$ cat config.mk
export PLATFORM = asap7
export DESIGN_NAME = flip_detect_sched
export DESIGN_NICKNAME = d
export VERILOG_FILES = /design/src/rtl/flip_sched_pkg.sv /design/src/rtl/flip_detect_sched_rr_arbiter.sv /design/src/rtl/flip_detect_sched.sv
export SDC_FILE = /design/constraint.sdc
export NUM_CORES = 1
export LEC_CHECK = 0
export BUFFER_PORTS_ARGS = -buffer_cell BUFx4_ASAP7_75t_R
export CAP_MARGIN = 20
export CORE_UTILIZATION = 60
export CORNER = BC
export DETAILED_ROUTE_END_ITERATION = 8
export PLACE_DENSITY_LB_ADDON = 0.12
export SYNTH_ARGS = -nofsm -noshare
export SYNTH_HDL_FRONTEND = slang
export SYNTH_SLANG_ARGS = --single-unit
$ cat constraint.sdc
# times in ps, capacitances in fF
create_clock -name clk -period 457 [get_ports clk]
set_clock_uncertainty 20 [all_clocks]
set_input_delay 91.4 -clock clk [delete_from_list [all_inputs] [get_ports clk]]
set_output_delay 91.4 -clock clk [all_outputs]
set_load 5 [all_outputs]
$ cat src/rtl/flip_sched_pkg.sv
// flip_sched_pkg: lane-state type, parameter defaults and clog2 helper
package flip_sched_pkg;
  typedef enum logic [1:0] {INIT, HAVE0, HAVE1} lane_st_e;
  localparam int NLANE_DEF = 4;
  localparam int CNT_W_DEF = 8;
  function automatic int clog2(input int n);
    int r;
    r = 0;
    while ((1 << r) < n) r++;
    return r;
  endfunction
endpackage

$ cat src/rtl/flip_detect_sched_rr_arbiter.sv
// rr_arbiter: one-hot grant to the first requesting lane at or after ptr
module rr_arbiter
  import flip_sched_pkg::*;
#(
  parameter int N  = NLANE_DEF,
  parameter int LW = clog2(N)
) (
  input  logic [N-1:0]  req,
  input  logic [LW-1:0] ptr,
  output logic [N-1:0]  gnt
);
  logic          found;
  logic [LW:0]   s;
  logic [LW-1:0] idx;
  always_comb begin
    gnt = '0;
    found = 1'b0;
    s = '0;
    idx = '0;
    for (int i = 0; i < N; i++) begin
      s = {1'b0, ptr} + (LW+1)'(i);
      idx = (s >= (LW+1)'(N)) ? LW'(s - (LW+1)'(N)) : s[LW-1:0];
      if (!found && req[idx]) begin
        gnt[idx] = 1'b1;
        found = 1'b1;
      end
    end
  end
endmodule

$ cat src/rtl/flip_detect_sched.sv
// flip_detect_sched: round-robin serial lanes, per-lane bit-flip detection and saturating counters
module flip_detect_sched
  import flip_sched_pkg::*;
#(
  parameter  int NLANE = NLANE_DEF,
  parameter  int CNT_W = CNT_W_DEF,
  localparam int LW    = clog2(NLANE)
) (
  input  logic             clk,
  input  logic             rst,
  input  logic [NLANE-1:0] req,
  input  logic [NLANE-1:0] ser_in,
  input  logic             clr_cnt,
  input  logic [LW-1:0]    cnt_sel,
  output logic [NLANE-1:0] gnt,
  output logic             det_vld,
  output logic             det,
  output logic [LW-1:0]    det_lane,
  output logic [CNT_W-1:0] cnt_out
);
  logic [LW-1:0]    ptr_q, ptr_d, lane_q, lane_d, k;
  logic [NLANE-1:0] arb_gnt;
  lane_st_e         st_q [NLANE], st_d [NLANE];
  logic [CNT_W-1:0] cnt_q [NLANE], cnt_d [NLANE];
  logic             vld_q, vld_d, det_q, det_d, hit, b;
  rr_arbiter #(.N(NLANE), .LW(LW)) u_arb (.req(req), .ptr(ptr_q), .gnt(arb_gnt));
  assign gnt = (rst && !clr_cnt) ? arb_gnt : '0;
  assign hit = |gnt;
  always_comb begin
    k = '0;
    for (int i = 0; i < NLANE; i++) if (gnt[i]) k = LW'(i);
  end
  assign ptr_d = !hit ? ptr_q : (k == LW'(NLANE - 1)) ? '0 : k + LW'(1);
  assign b = ser_in[k];
  always_comb begin
    st_d = st_q;
    cnt_d = cnt_q;
    det_d = 1'b0;
    vld_d = hit;
    lane_d = hit ? k : lane_q;
    if (clr_cnt) begin
      st_d = '{default: INIT};
      cnt_d = '{default: '0};
    end else if (hit) begin
      st_d[k] = b ? HAVE1 : HAVE0;
      det_d = (st_q[k] != INIT) && (b != (st_q[k] == HAVE1));
      if (det_d && cnt_q[k] != '1) cnt_d[k] = cnt_q[k] + CNT_W'(1);
    end
  end
  always_ff @(posedge clk or negedge rst) begin
    if (!rst) begin
      ptr_q <= '0;
      st_q <= '{default: INIT};
      cnt_q <= '{default: '0};
      vld_q <= 1'b0;
      det_q <= 1'b0;
      lane_q <= '0;
    end else begin
      ptr_q <= ptr_d;
      st_q <= st_d;
      cnt_q <= cnt_d;
      vld_q <= vld_d;
      det_q <= det_d;
      lane_q <= lane_d;
    end
  end
  assign det_vld = vld_q;
  assign det = det_q;
  assign det_lane = lane_q;
  // reads see the registered count, so a same-cycle increment is not yet visible
  assign cnt_out = (int'(cnt_sel) < NLANE) ? cnt_q[cnt_sel] : '0;
endmodule

==> results of run 1 <==
[per-layer routing]
metal  routed length, um  vias to the layer above
M1                     -                     1318
M3                   528                      307
M5                    23                        2
M4                   138                       30
M7                     0                        -
M6                     0                        0
M2                   327                     1946
[registers in the layout, summed over array words and instances (netlist names)]
name,cells
cnt_q,32
st_q,8
det_lane,2
ptr_q,2
det,1
det_vld,1
[final cells by class]
type,count,area (um2)
clock inverters,1,0.0875
fillers,413,23.6
multi-input cells,217,24.7
well taps,64,1.87
tie cells,46,2.01
inverters,53,2.35
clock buffers,7,0.773
flip-flops and latches,46,17.4
repair buffers,32,3.21
[worst max path at each step]
stage,start,endpoint,slack [ps],cells past startpoint
after detailed placement,req[0],cnt_q[20],21,10
after global routing,ptr_q[0],cnt_q[22],33,9
after global placement,req[0],cnt_q[19],26,10
after CTS,ptr_q[0],cnt_q[22],48,9
final,ptr_q[1],cnt_q[22],43,9
after floorplan,req[1],cnt_q[24],74,11
[power breakdown]
group | switching (mW) | total, mW | internal [mW]
Sequential | 0.0309 | 0.173 | 0.142
Clock | 0.0515 | 0.0927 | 0.0412
Combinational | 0.145 | 0.275 | 0.130
[per-stage QoR]
| stage | std cells | instance area (um2) | setup slack [ps] | utilization |
|---|---|---|---|---|
| floorplan | 383 | 48.9 | 74.4 | - |
| global route | 466 | 52.5 | 33.3 | 0.690 |
| global placement | 458 | 51.6 | 26.1 | 0.679 |
| detailed placement | 458 | 51.6 | 20.7 | 0.679 |
| finish | 466 | 52.5 | 43.4 | 0.690 |
| CTS | 466 | 52.5 | 47.5 | 0.690 |
[worst max-delay path: stages (launching register included)]
cell and delay, ps:
DFFASRHQNx1 77, INVx2 29, AO21x1 21, AOI211x1 24, AO32x1 35, OR4x1 35, AO211x2 27, OR5x1 55
NAND3x1 41, AO32x1 28
[cell families after synthesis]
family,Yosys count,synth area share
other,1,0.000932
buffers and inverters,74,0.100
and+or+nand+nor,84,0.176
AOI/OAI and AO/OA,128,0.335
DFF,46,0.372
xor gates and xnor gates,5,0.0171
[layout by cell type, fill, tap and decap left out, types with 2 or more instances in the layout]
master        n
AO211x2       3
DFFASRHQNx1  46
AOI211x1      2
OA21x2       10
TIEHIx1      46
OAI22x1       2
BUFx4        28
NAND2x1      19
AOI221x1      4
AND3x1       10
NOR3x1        2
NOR2x1       12
NAND3x1       4
OR4x1         2
OA211x2      14
BUFx2         5
OR2x2         4
XNOR2x2       2
AO221x2       6
INVx1        51
BUFx3         4
OR2x4         4
AO221x1       8
OR3x1         8
AO21x1       30
AO222x2       2
AND2x2       11
AO32x1       31
OAI21x1       6
XOR2x2        3
INVx2         2
AOI21x1       2
AO22x1        6
==> summary.txt, run 1 <==
Setup path
  • RR Startpoint: ptr_q[1]
  • WS Path Type: reg -> reg
  • Reg2reg end: cnt_q[22]
  • Data required, critical path: 465 ps
  • Worst reg-to-reg setup slack: 43 ps
  • Crit path capture type: flip-flop
  • CP startpoint kind: flip-flop
  • WP data arrival: 422 ps
  • R2R cell count: 9
  • Crit path max fanout: 12

Routing
  • DRC violations left: 0
  • Iter 0 DRT Violations: 149
  • Drt first pass iters: 4
  • DR WL/cell: 2.18 um
  • Vias per cell: 7.73
  • WL final: 1020 um
  • Routed Antenna Nets: 0
  • Via Count: 3603

Cells and area
  • Final net count: 414
  • Layout area overhead: 11.8%
  • Fraction of layout cells with a size suffix above 1: 0.271
  • Antenna cells: 0

Floorplan
  • Initial Util: 0.617
  • Die footprint: 118 um2
  • Die height: 10.8 um
  • Total core area: 76.0 um2
  • I/O pins: 29
  • Row count: 32
  • Die width: 10.8 um

Logic synthesis
  • Cells after synthesis: 338
  • Async S/R FF share, synth: 1.00
  • Distinct cells, synth: 45
  • Cell Area, Synth: 46.9 um2
  • Synth area leaders: DFFASRHQNx1 (37%), AO32x1 (7.7%), AO21x1 (5.6%)
  • #FFs+latches synth: 46
  • Top FF cell, synth: DFFASRHQNx1
  • Top-count cell post-synth: INVx1
  • Avg Inst Size Synth: 0.139 um2
  • Yosys top cell by area: DFFASRHQNx1
  • Ys Warns: 1
  • Register area share after synthesis: 0.372
  • Synth top area share: 0.372
  • Commonest cells in the netlist: INVx1 (51), DFFASRHQNx1 (46), AO32x1 (31)

STA
  • Max Fclk: 2420 MHz
  • RSZ-0062 raised after global routing: no
  • Worst rel slew slack: 0.721
  • Setup TNS Final: 0 ps
  • Tcrit/Tclk final: 0.905
  • Final setup fails: 0
  • Hold Fails Final Rpt: 0
  • Fin. max-slew vios: 0
  • Slew of the pin with the lowest slew margin: 89.1 ps
  • Worst hold margin: 19.0 ps
  • Fin crit period: 414 ps

Placed design
  • HPWL after DPL: 744 um
  • Gp weighted congestion: 0.566
  • Port Buffer Count: 28

CTS
  • CTS root buf: BUFx2
  • Post-CTS Setup Repair Bufs: 0
  • CTS Sinks: 46
  • TritonCTS clock tree: done
  • Clock latency on the worst-skew pair: 43 ps
  • Clock Pin Slew Worst Setup and Hold Paths: 32 ps
  • Clock Tree Buf Depth: 2
  • CTS buffer count: 5
  • Hold-fix buffers, CTS: 0
  • CTS H-tree lvls: 2
  • Cts repair resizes: 0

Power
  • Maximum VDD drop: 2.80 mV
  • Power Total: 0.541 mW
  • Power per standard cell area: 10300 nW/um2
  • Cell leakage power: 25.9 nW

Global routing
  • Overflow after GRT: 0
  • M2 Use GR: 0.250
  • GRT Util Overall: 0.107
  • GR M4 Demand/Resource: 0.0264
  • Vias in the first global route: 3214
  • First-pass GRT wire length: 1630 um
  • M3 GRT Util: 0.218
  • GRT busiest layer: M2
  • Largest net degree at the start of global routing: 36

Hold path
  • Hold depth: 1
  • Hold Crit Start: st_q[0]
  • Min-delay worst type: reg -> reg
  • Hold Path End: st_q[0]

Status
  • Status: completed

Job
  • Max Cap Violations: 0
(Power assumes the default switching activity.)
==> run 2: changes to the inputs <==
Settings changed: CORE_ASPECT_RATIO set to 1.4, CORE_UTILIZATION 60 to 45.
==> run 2 against run 1 <==
Maximum frequency fell by 0.87%. Power fell by 1.2%. Utilization fell by 17 points. Design area rose by 1.1%. Hold slack improved by 0.38 ps. Flip-flop and latch count did not move. Sequential share of layout area fell by 0.36 points. Die area rose by 27%. Cell count rose by 5.2%. Non-clock buffer count did not move.
==> summary.txt, run 2 (same netlist as run 1, synthesis figures left out) <==
Cells and area
  • Layout Cells excl Fill: 490 (+5.2%)
  • Biggest register: cnt_q
  • Max reg flops: 32 (unchanged)
  • Layout area overhead: 13.0%
  • Most frequent cells in the layout: INVx1 (51), DFFASRHQNx1 (46), TIEHIx1 (46)
  • Largest regs: cnt_q (32), st_q (8)
  • Most common cell after layout, fill and taps aside: INVx1
  • Fraction of layout cells with a size suffix above 1: 0.271 (unchanged)
  • Final net count: 414 (unchanged)
  • Antenna cells: 0 (unchanged)

Setup path
  • WP data arrival: 427 ps (+6 ps)
  • Crit path capture type: flip-flop
  • Worst reg-to-reg setup slack: 40 ps (-4 ps)
  • R2R cell count: 9 (unchanged)
  • CP startpoint kind: flip-flop
  • RR Startpoint: ptr_q[1]
  • Data required, critical path: 467 ps (+2 ps)
  • Crit path max fanout: 19 (+7)
  • Reg2reg end: cnt_q[1]
  • WS Path Type: reg -> reg

Hold path
  • Hold depth: 1 (unchanged)
  • Hold Crit Start: st_q[0]
  • Min-delay worst type: reg -> reg
  • Hold Path End: st_q[0]

Global routing
  • Largest net degree at the start of global routing: 33 (-8.3%)
  • Vias in the first global route: 3318 (+3.2%)
  • GRT Util Overall: 0.0952 (-0.0115)
  • First-pass GRT wire length: 1750 um (+7.1%)
  • Overflow after GRT: 0 (unchanged)

Placed design
  • Pre-CTS setup slack: 20.7 ps (+0.0163 ps)
  • Port Buffer Count: 28 (unchanged)
  • HPWL after DPL: 820 um (+10%)
  • Gp weighted congestion: 0.571 (+0.94%)
  • Dpl cells: 482 (+5.2%)

Floorplan
  • I/O pins: 29 (unchanged)
  • Total core area: 102 um2 (+34%)
  • Die footprint: 150 um2 (+27%)
  • Die width: 10.6 um (-2.0%)
  • Initial Util: 0.460 (-0.157)
  • Die height: 14.1 um (+30%)
  • Row count: 44 (+38%)

STA
  • Slew of the pin with the lowest slew margin: 88.3 ps (-0.841 ps)
  • Tcrit/Tclk final: 0.913 (+0.00795)
  • Worst hold margin: 19.4 ps (+0.383 ps)
  • Fin crit period: 417 ps (+3.63 ps)
  • Final setup fails: 0 (unchanged)
  • Max Fclk: 2400 MHz (-0.87%)
  • Final worst slack: 39.8 ps (-3.64 ps)
  • Setup TNS Final: 0 ps (unchanged)
  • RSZ-0062 raised after global routing: no
  • Hold Fails Final Rpt: 0 (unchanged)
  • Fin. max-slew vios: 0 (unchanged)
  • Worst rel slew slack: 0.724 (+0.00263)

CTS
  • Clock latency on the worst-skew pair: 44 ps (about the same)
  • CTS root buf: BUFx4
  • CTS H-tree lvls: 2 (unchanged)
  • Clock Pin Slew Worst Setup and Hold Paths: 21 ps (-11 ps)
  • CTS buffer count: 5 (unchanged)
  • Cts repair resizes: 0 (unchanged)
  • CTS Sinks: 46 (unchanged)
  • Clock Tree Buf Depth: 2 (unchanged)
  • Hold-fix buffers, CTS: 0 (unchanged)
  • TritonCTS clock tree: done
  • Post-CTS Setup Repair Bufs: 0 (unchanged)

Power
  • Power per standard cell area: 10100 nW/um2 (-2.2%)
  • Cell leakage power: 25.8 nW (-0.56%)
  • Maximum VDD drop: 2.26 mV (-20%)

Routing
  • DR WL/cell: 2.30 um (+5.3%)
  • Vias per cell: 7.30 (-5.6%)
  • Routed Antenna Nets: 0 (unchanged)
  • DRC violations left: 0 (unchanged)
  • Drt first pass iters: 4 (unchanged)
  • WL final: 1130 um (+11%)
  • Iter 0 DRT Violations: 102 (-32%)
  • Via Count: 3576 (-0.75%)

Status
  • Status: completed

Job
  • Max Cap Violations: 0 (unchanged)
-- run 2: area by class of cell --
class	count	area, um2
Clock buffer	7	0.656
Clock inverter	1	0.0729
Fill cell	547	49.0
Inverter	53	2.35
Multi-Input combinational cell	217	24.7
Sequential cell	46	17.4
Tap cell	88	2.57
Tie cell	46	2.01
Timing Repair Buffer	32	3.21
-- run 2: report_power, final --
| part | leakage [nW] | total (mW) | internal (mW) | switching [mW] |
|---|---|---|---|---|
| sequential | 4.75 | 0.174 | 0.143 | 0.0316 |
| clock | 0.516 | 0.0828 | 0.0331 | 0.0497 |
| combinational | 20.5 | 0.278 | 0.130 | 0.148 |
-- run 2: routing by layer --
layer  vias up  share of wire  global-route usage  wire [um]
M6           0              0                   0          0
M7           -              0                   0          0
M4          26          0.070              0.0172         79
M5           0          0.028              0.0257         31
M2        2012           0.35               0.199        389
M1        1318              -                   -          -
M3         220           0.56               0.216        627
-- run 2: worst max-delay path: stages, from the launching register on --
cell and delay, ps:
DFFASRHQNx1 74, INVx2 30, AO21x1 21, AOI211x1 30
BUFx3 34, AO222x2 40, AO211x2 26, OR5x1 55
NAND3x1 40, AO32x1 27
-- run 2: worst max-delay path by stage --
stage | from | endpoint | cells past startpoint
after floorplan | req[1] | cnt_q[24] | 11
after global placement | rst | cnt_q[1] | 9
after detailed placement | rst | cnt_q[11] | 9
after CTS | ptr_q[1] | cnt_q[9] | 9
after global routing | ptr_q[1] | cnt_q[9] | 9
final | ptr_q[1] | cnt_q[1] | 9
-- run 2: stage by stage --
step	total power, mW	utilization	instance area (um2)
2_1_floorplan	0.409	-	48.9
3_3_place_gp	0.453	0.513	52.3
3_5_place_dp	0.453	0.513	52.3
4_1_cts	0.535	0.520	53.0
5_1_grt	0.552	0.520	53.0
6_report	0.535	0.520	53.0
==> run 3: changes to the inputs <==
Settings changed: PLACE_DENSITY_LB_ADDON 0.12 to 0.15.
==> run 3 against run 2 <==
Sequential share of layout area about the same. Power decreased by 0.21%. Global-route usage decreased by 0.38 points. Hold slack lost 0.24 ps. Largest power group unchanged. Highest routed layer unchanged.
==> summary.txt, run 3 (same netlist as run 1, synthesis figures left out) <==
Setup path
  • Crit path capture type: flip-flop
  • Max stage delay cell, worst path: DFFASRHQNx1
  • RR Startpoint: ptr_q[1]
  • Cell Chain, Critical Path: INVx2 > AO21x1 > AOI211x1 > BUFx3 > AO222x2 > AO211x2 > OR5x1 > NAND3x1 > AO32x1
  • WP data arrival: 427 ps (about the same)
  • CP startpoint kind: flip-flop
  • Worst reg-to-reg setup slack: 41 ps (about the same)
  • R2R cell count: 9 (unchanged)
  • Crit path max fanout: 19 (unchanged)
  • Data required, critical path: 468 ps (about the same)
  • WS Path Type: reg -> reg
  • Worst path bufs/invs: 2 (unchanged)
  • Cell family with most CP delay: compound AO/OA/AOI/OAI gates
  • Reg2reg end: cnt_q[28]
  • Slowest stage delay, CP: 74 ps (about the same)

Hold path
  • Hold Path End: st_q[2]
  • Hold Crit Start: st_q[2]
  • Min-delay worst type: reg -> reg
  • Hold depth: 1 (unchanged)

Floorplan
  • I/O pins: 29 (unchanged)
  • Die footprint: 150 um2 (unchanged)
  • Row count: 44 (unchanged)
  • Initial Util: 0.460 (unchanged)
  • Die height: 14.1 um (unchanged)
  • Total core area: 102 um2 (unchanged)
  • Die width: 10.6 um (unchanged)

Power
  • Cell leakage power: 25.7 nW (-0.28%)
  • Maximum VDD drop: 2.82 mV (+25%)
  • Power per standard cell area: 10100 nW/um2 (about the same)

Cells and area
  • Layout area overhead: 12.9%
  • Fraction of layout cells with a size suffix above 1: 0.269 (-0.00182)
  • Layout Cells excl Fill: 489 (-0.20%)
  • Reg area: 17.4 um2 (unchanged)
  • Most common cell after layout, fill and taps aside: INVx1
  • Antenna cells: 0 (unchanged)
  • Area of the multi-input gates: 24.7 um2 (unchanged)
  • Final Util: 0.519 (-0.000714)
  • Max reg flops: 32 (unchanged)
  • Most frequent cells in the layout: INVx1 (51), DFFASRHQNx1 (46), TIEHIx1 (46)
  • Largest regs: cnt_q (32), st_q (8)
  • Fillers: 573 (+4.8%)
  • Biggest register: cnt_q
  • Final net count: 413 (-0.24%)

Routing
  • DR WL/cell: 2.22 um (-3.4%)
  • Iter 0 DRT Violations: 65 (-36%)
  • DRC violations left: 0 (unchanged)
  • WL final: 1090 um (-3.5%)
  • Routed Antenna Nets: 0 (unchanged)
  • Via Count: 3585 (+0.25%)
  • Drt first pass iters: 4 (unchanged)
  • Vias per cell: 7.33 (+0.46%)

Global routing
  • First-pass GRT wire length: 1690 um (-3.3%)
  • Overflow after GRT: 0 (unchanged)
  • GRT Util Overall: 0.0914 (-0.00376)
  • Vias in the first global route: 3268 (-1.5%)
  • Largest net degree at the start of global routing: 37 (+12%)

STA
  • Slew of the pin with the lowest slew margin: 106 ps (+17.4 ps)
  • RSZ-0062 raised after global routing: no
  • Worst hold margin: 19.1 ps (-0.242 ps)
  • Fin crit period: 416 ps (-1.12 ps)
  • Fin. max-slew vios: 0 (unchanged)
  • Max Fclk: 2400 MHz (+0.27%)
  • Hold Fails Final Rpt: 0 (unchanged)
  • Setup TNS Final: 0 ps (unchanged)
  • Final setup fails: 0 (unchanged)
  • Tcrit/Tclk final: 0.910 (-0.00245)
  • Worst rel slew slack: 0.670 (-0.0543)

CTS
  • Cts repair resizes: 0 (unchanged)
  • CTS Sinks: 46 (unchanged)
  • Clock latency on the worst-skew pair: 44 ps (about the same)
  • Post-CTS Setup Repair Bufs: 0 (unchanged)
  • Clock Pin Slew Worst Setup and Hold Paths: 21 ps (about the same)
  • CTS H-tree lvls: 2 (unchanged)
  • Clock Tree Buf Depth: 2 (unchanged)
  • CTS buffer count: 5 (unchanged)
  • CTS root buf: BUFx4
  • Hold-fix buffers, CTS: 0 (unchanged)
  • TritonCTS clock tree: done

Job
  • Max Cap Violations: 0 (unchanged)

Placed design
  • Port Buffer Count: 28 (unchanged)
  • HPWL after DPL: 821 um (about the same)
  • Gp weighted congestion: 0.550 (-3.7%)
  • Dpl cells: 481 (-0.21%)

Status
  • Status: completed
[run 3: layout make-up]
type,instances,area share
clock inverters,2,0.00303
flip-flops and latches,46,0.329
well taps,88,0.0484
inverters,53,0.0443
repair buffers,31,0.0589
tie cells,46,0.0380
clock buffers,6,0.0110
multi-input cells,217,0.467
[run 3: worst reg2reg max path, stage delays in order (launching register included)]
cell and delay, ps:
DFFASRHQNx1 74, INVx2 30, AO21x1 22, AOI211x1 30, BUFx3 35, AO222x2 39, AO211x2 26, OR5x1 56
NAND3x1 43, AO32x1 28
[run 3: per-stage QoR]
| step | area, um2 | setup WS, ps | power, mW |
|---|---|---|---|
| final | 53.0 | 40.9 | 0.534 |
| after global routing | 53.0 | 30.4 | 0.551 |
| after CTS | 53.0 | 45.0 | 0.534 |
| after detailed placement | 52.2 | 22.2 | 0.453 |
| after global placement | 52.2 | 24.8 | 0.452 |
| after floorplan | 48.9 | 74.4 | 0.409 |
[run 3: worst max-delay path by stage]
| stage | start | cells after the start | endpoint |
|---|---|---|---|
| finish | ptr_q[1] | 9 | cnt_q[28] |
| global route | ptr_q[1] | 9 | cnt_q[24] |
| CTS | ptr_q[1] | 9 | cnt_q[28] |
| detailed placement | req[0] | 10 | cnt_q[28] |
| global placement | req[0] | 10 | cnt_q[28] |
| floorplan | req[1] | 11 | cnt_q[24] |
[run 3: power breakdown]
group	internal, mW	leakage, nW	switching (mW)
Combinational	0.130	20.4	0.147
Sequential	0.143	4.75	0.0311
Clock	0.0317	0.538	0.0518
[run 3: per-layer routing]
layer	routed length (um)	global-route usage	vias up
M1	-	-	1316
M2	362	0.193	2024
M3	602	0.208	226
M4	100	0.0175	19
M5	20	0.0210	0
M6	0	0	0
M7	0	0	-
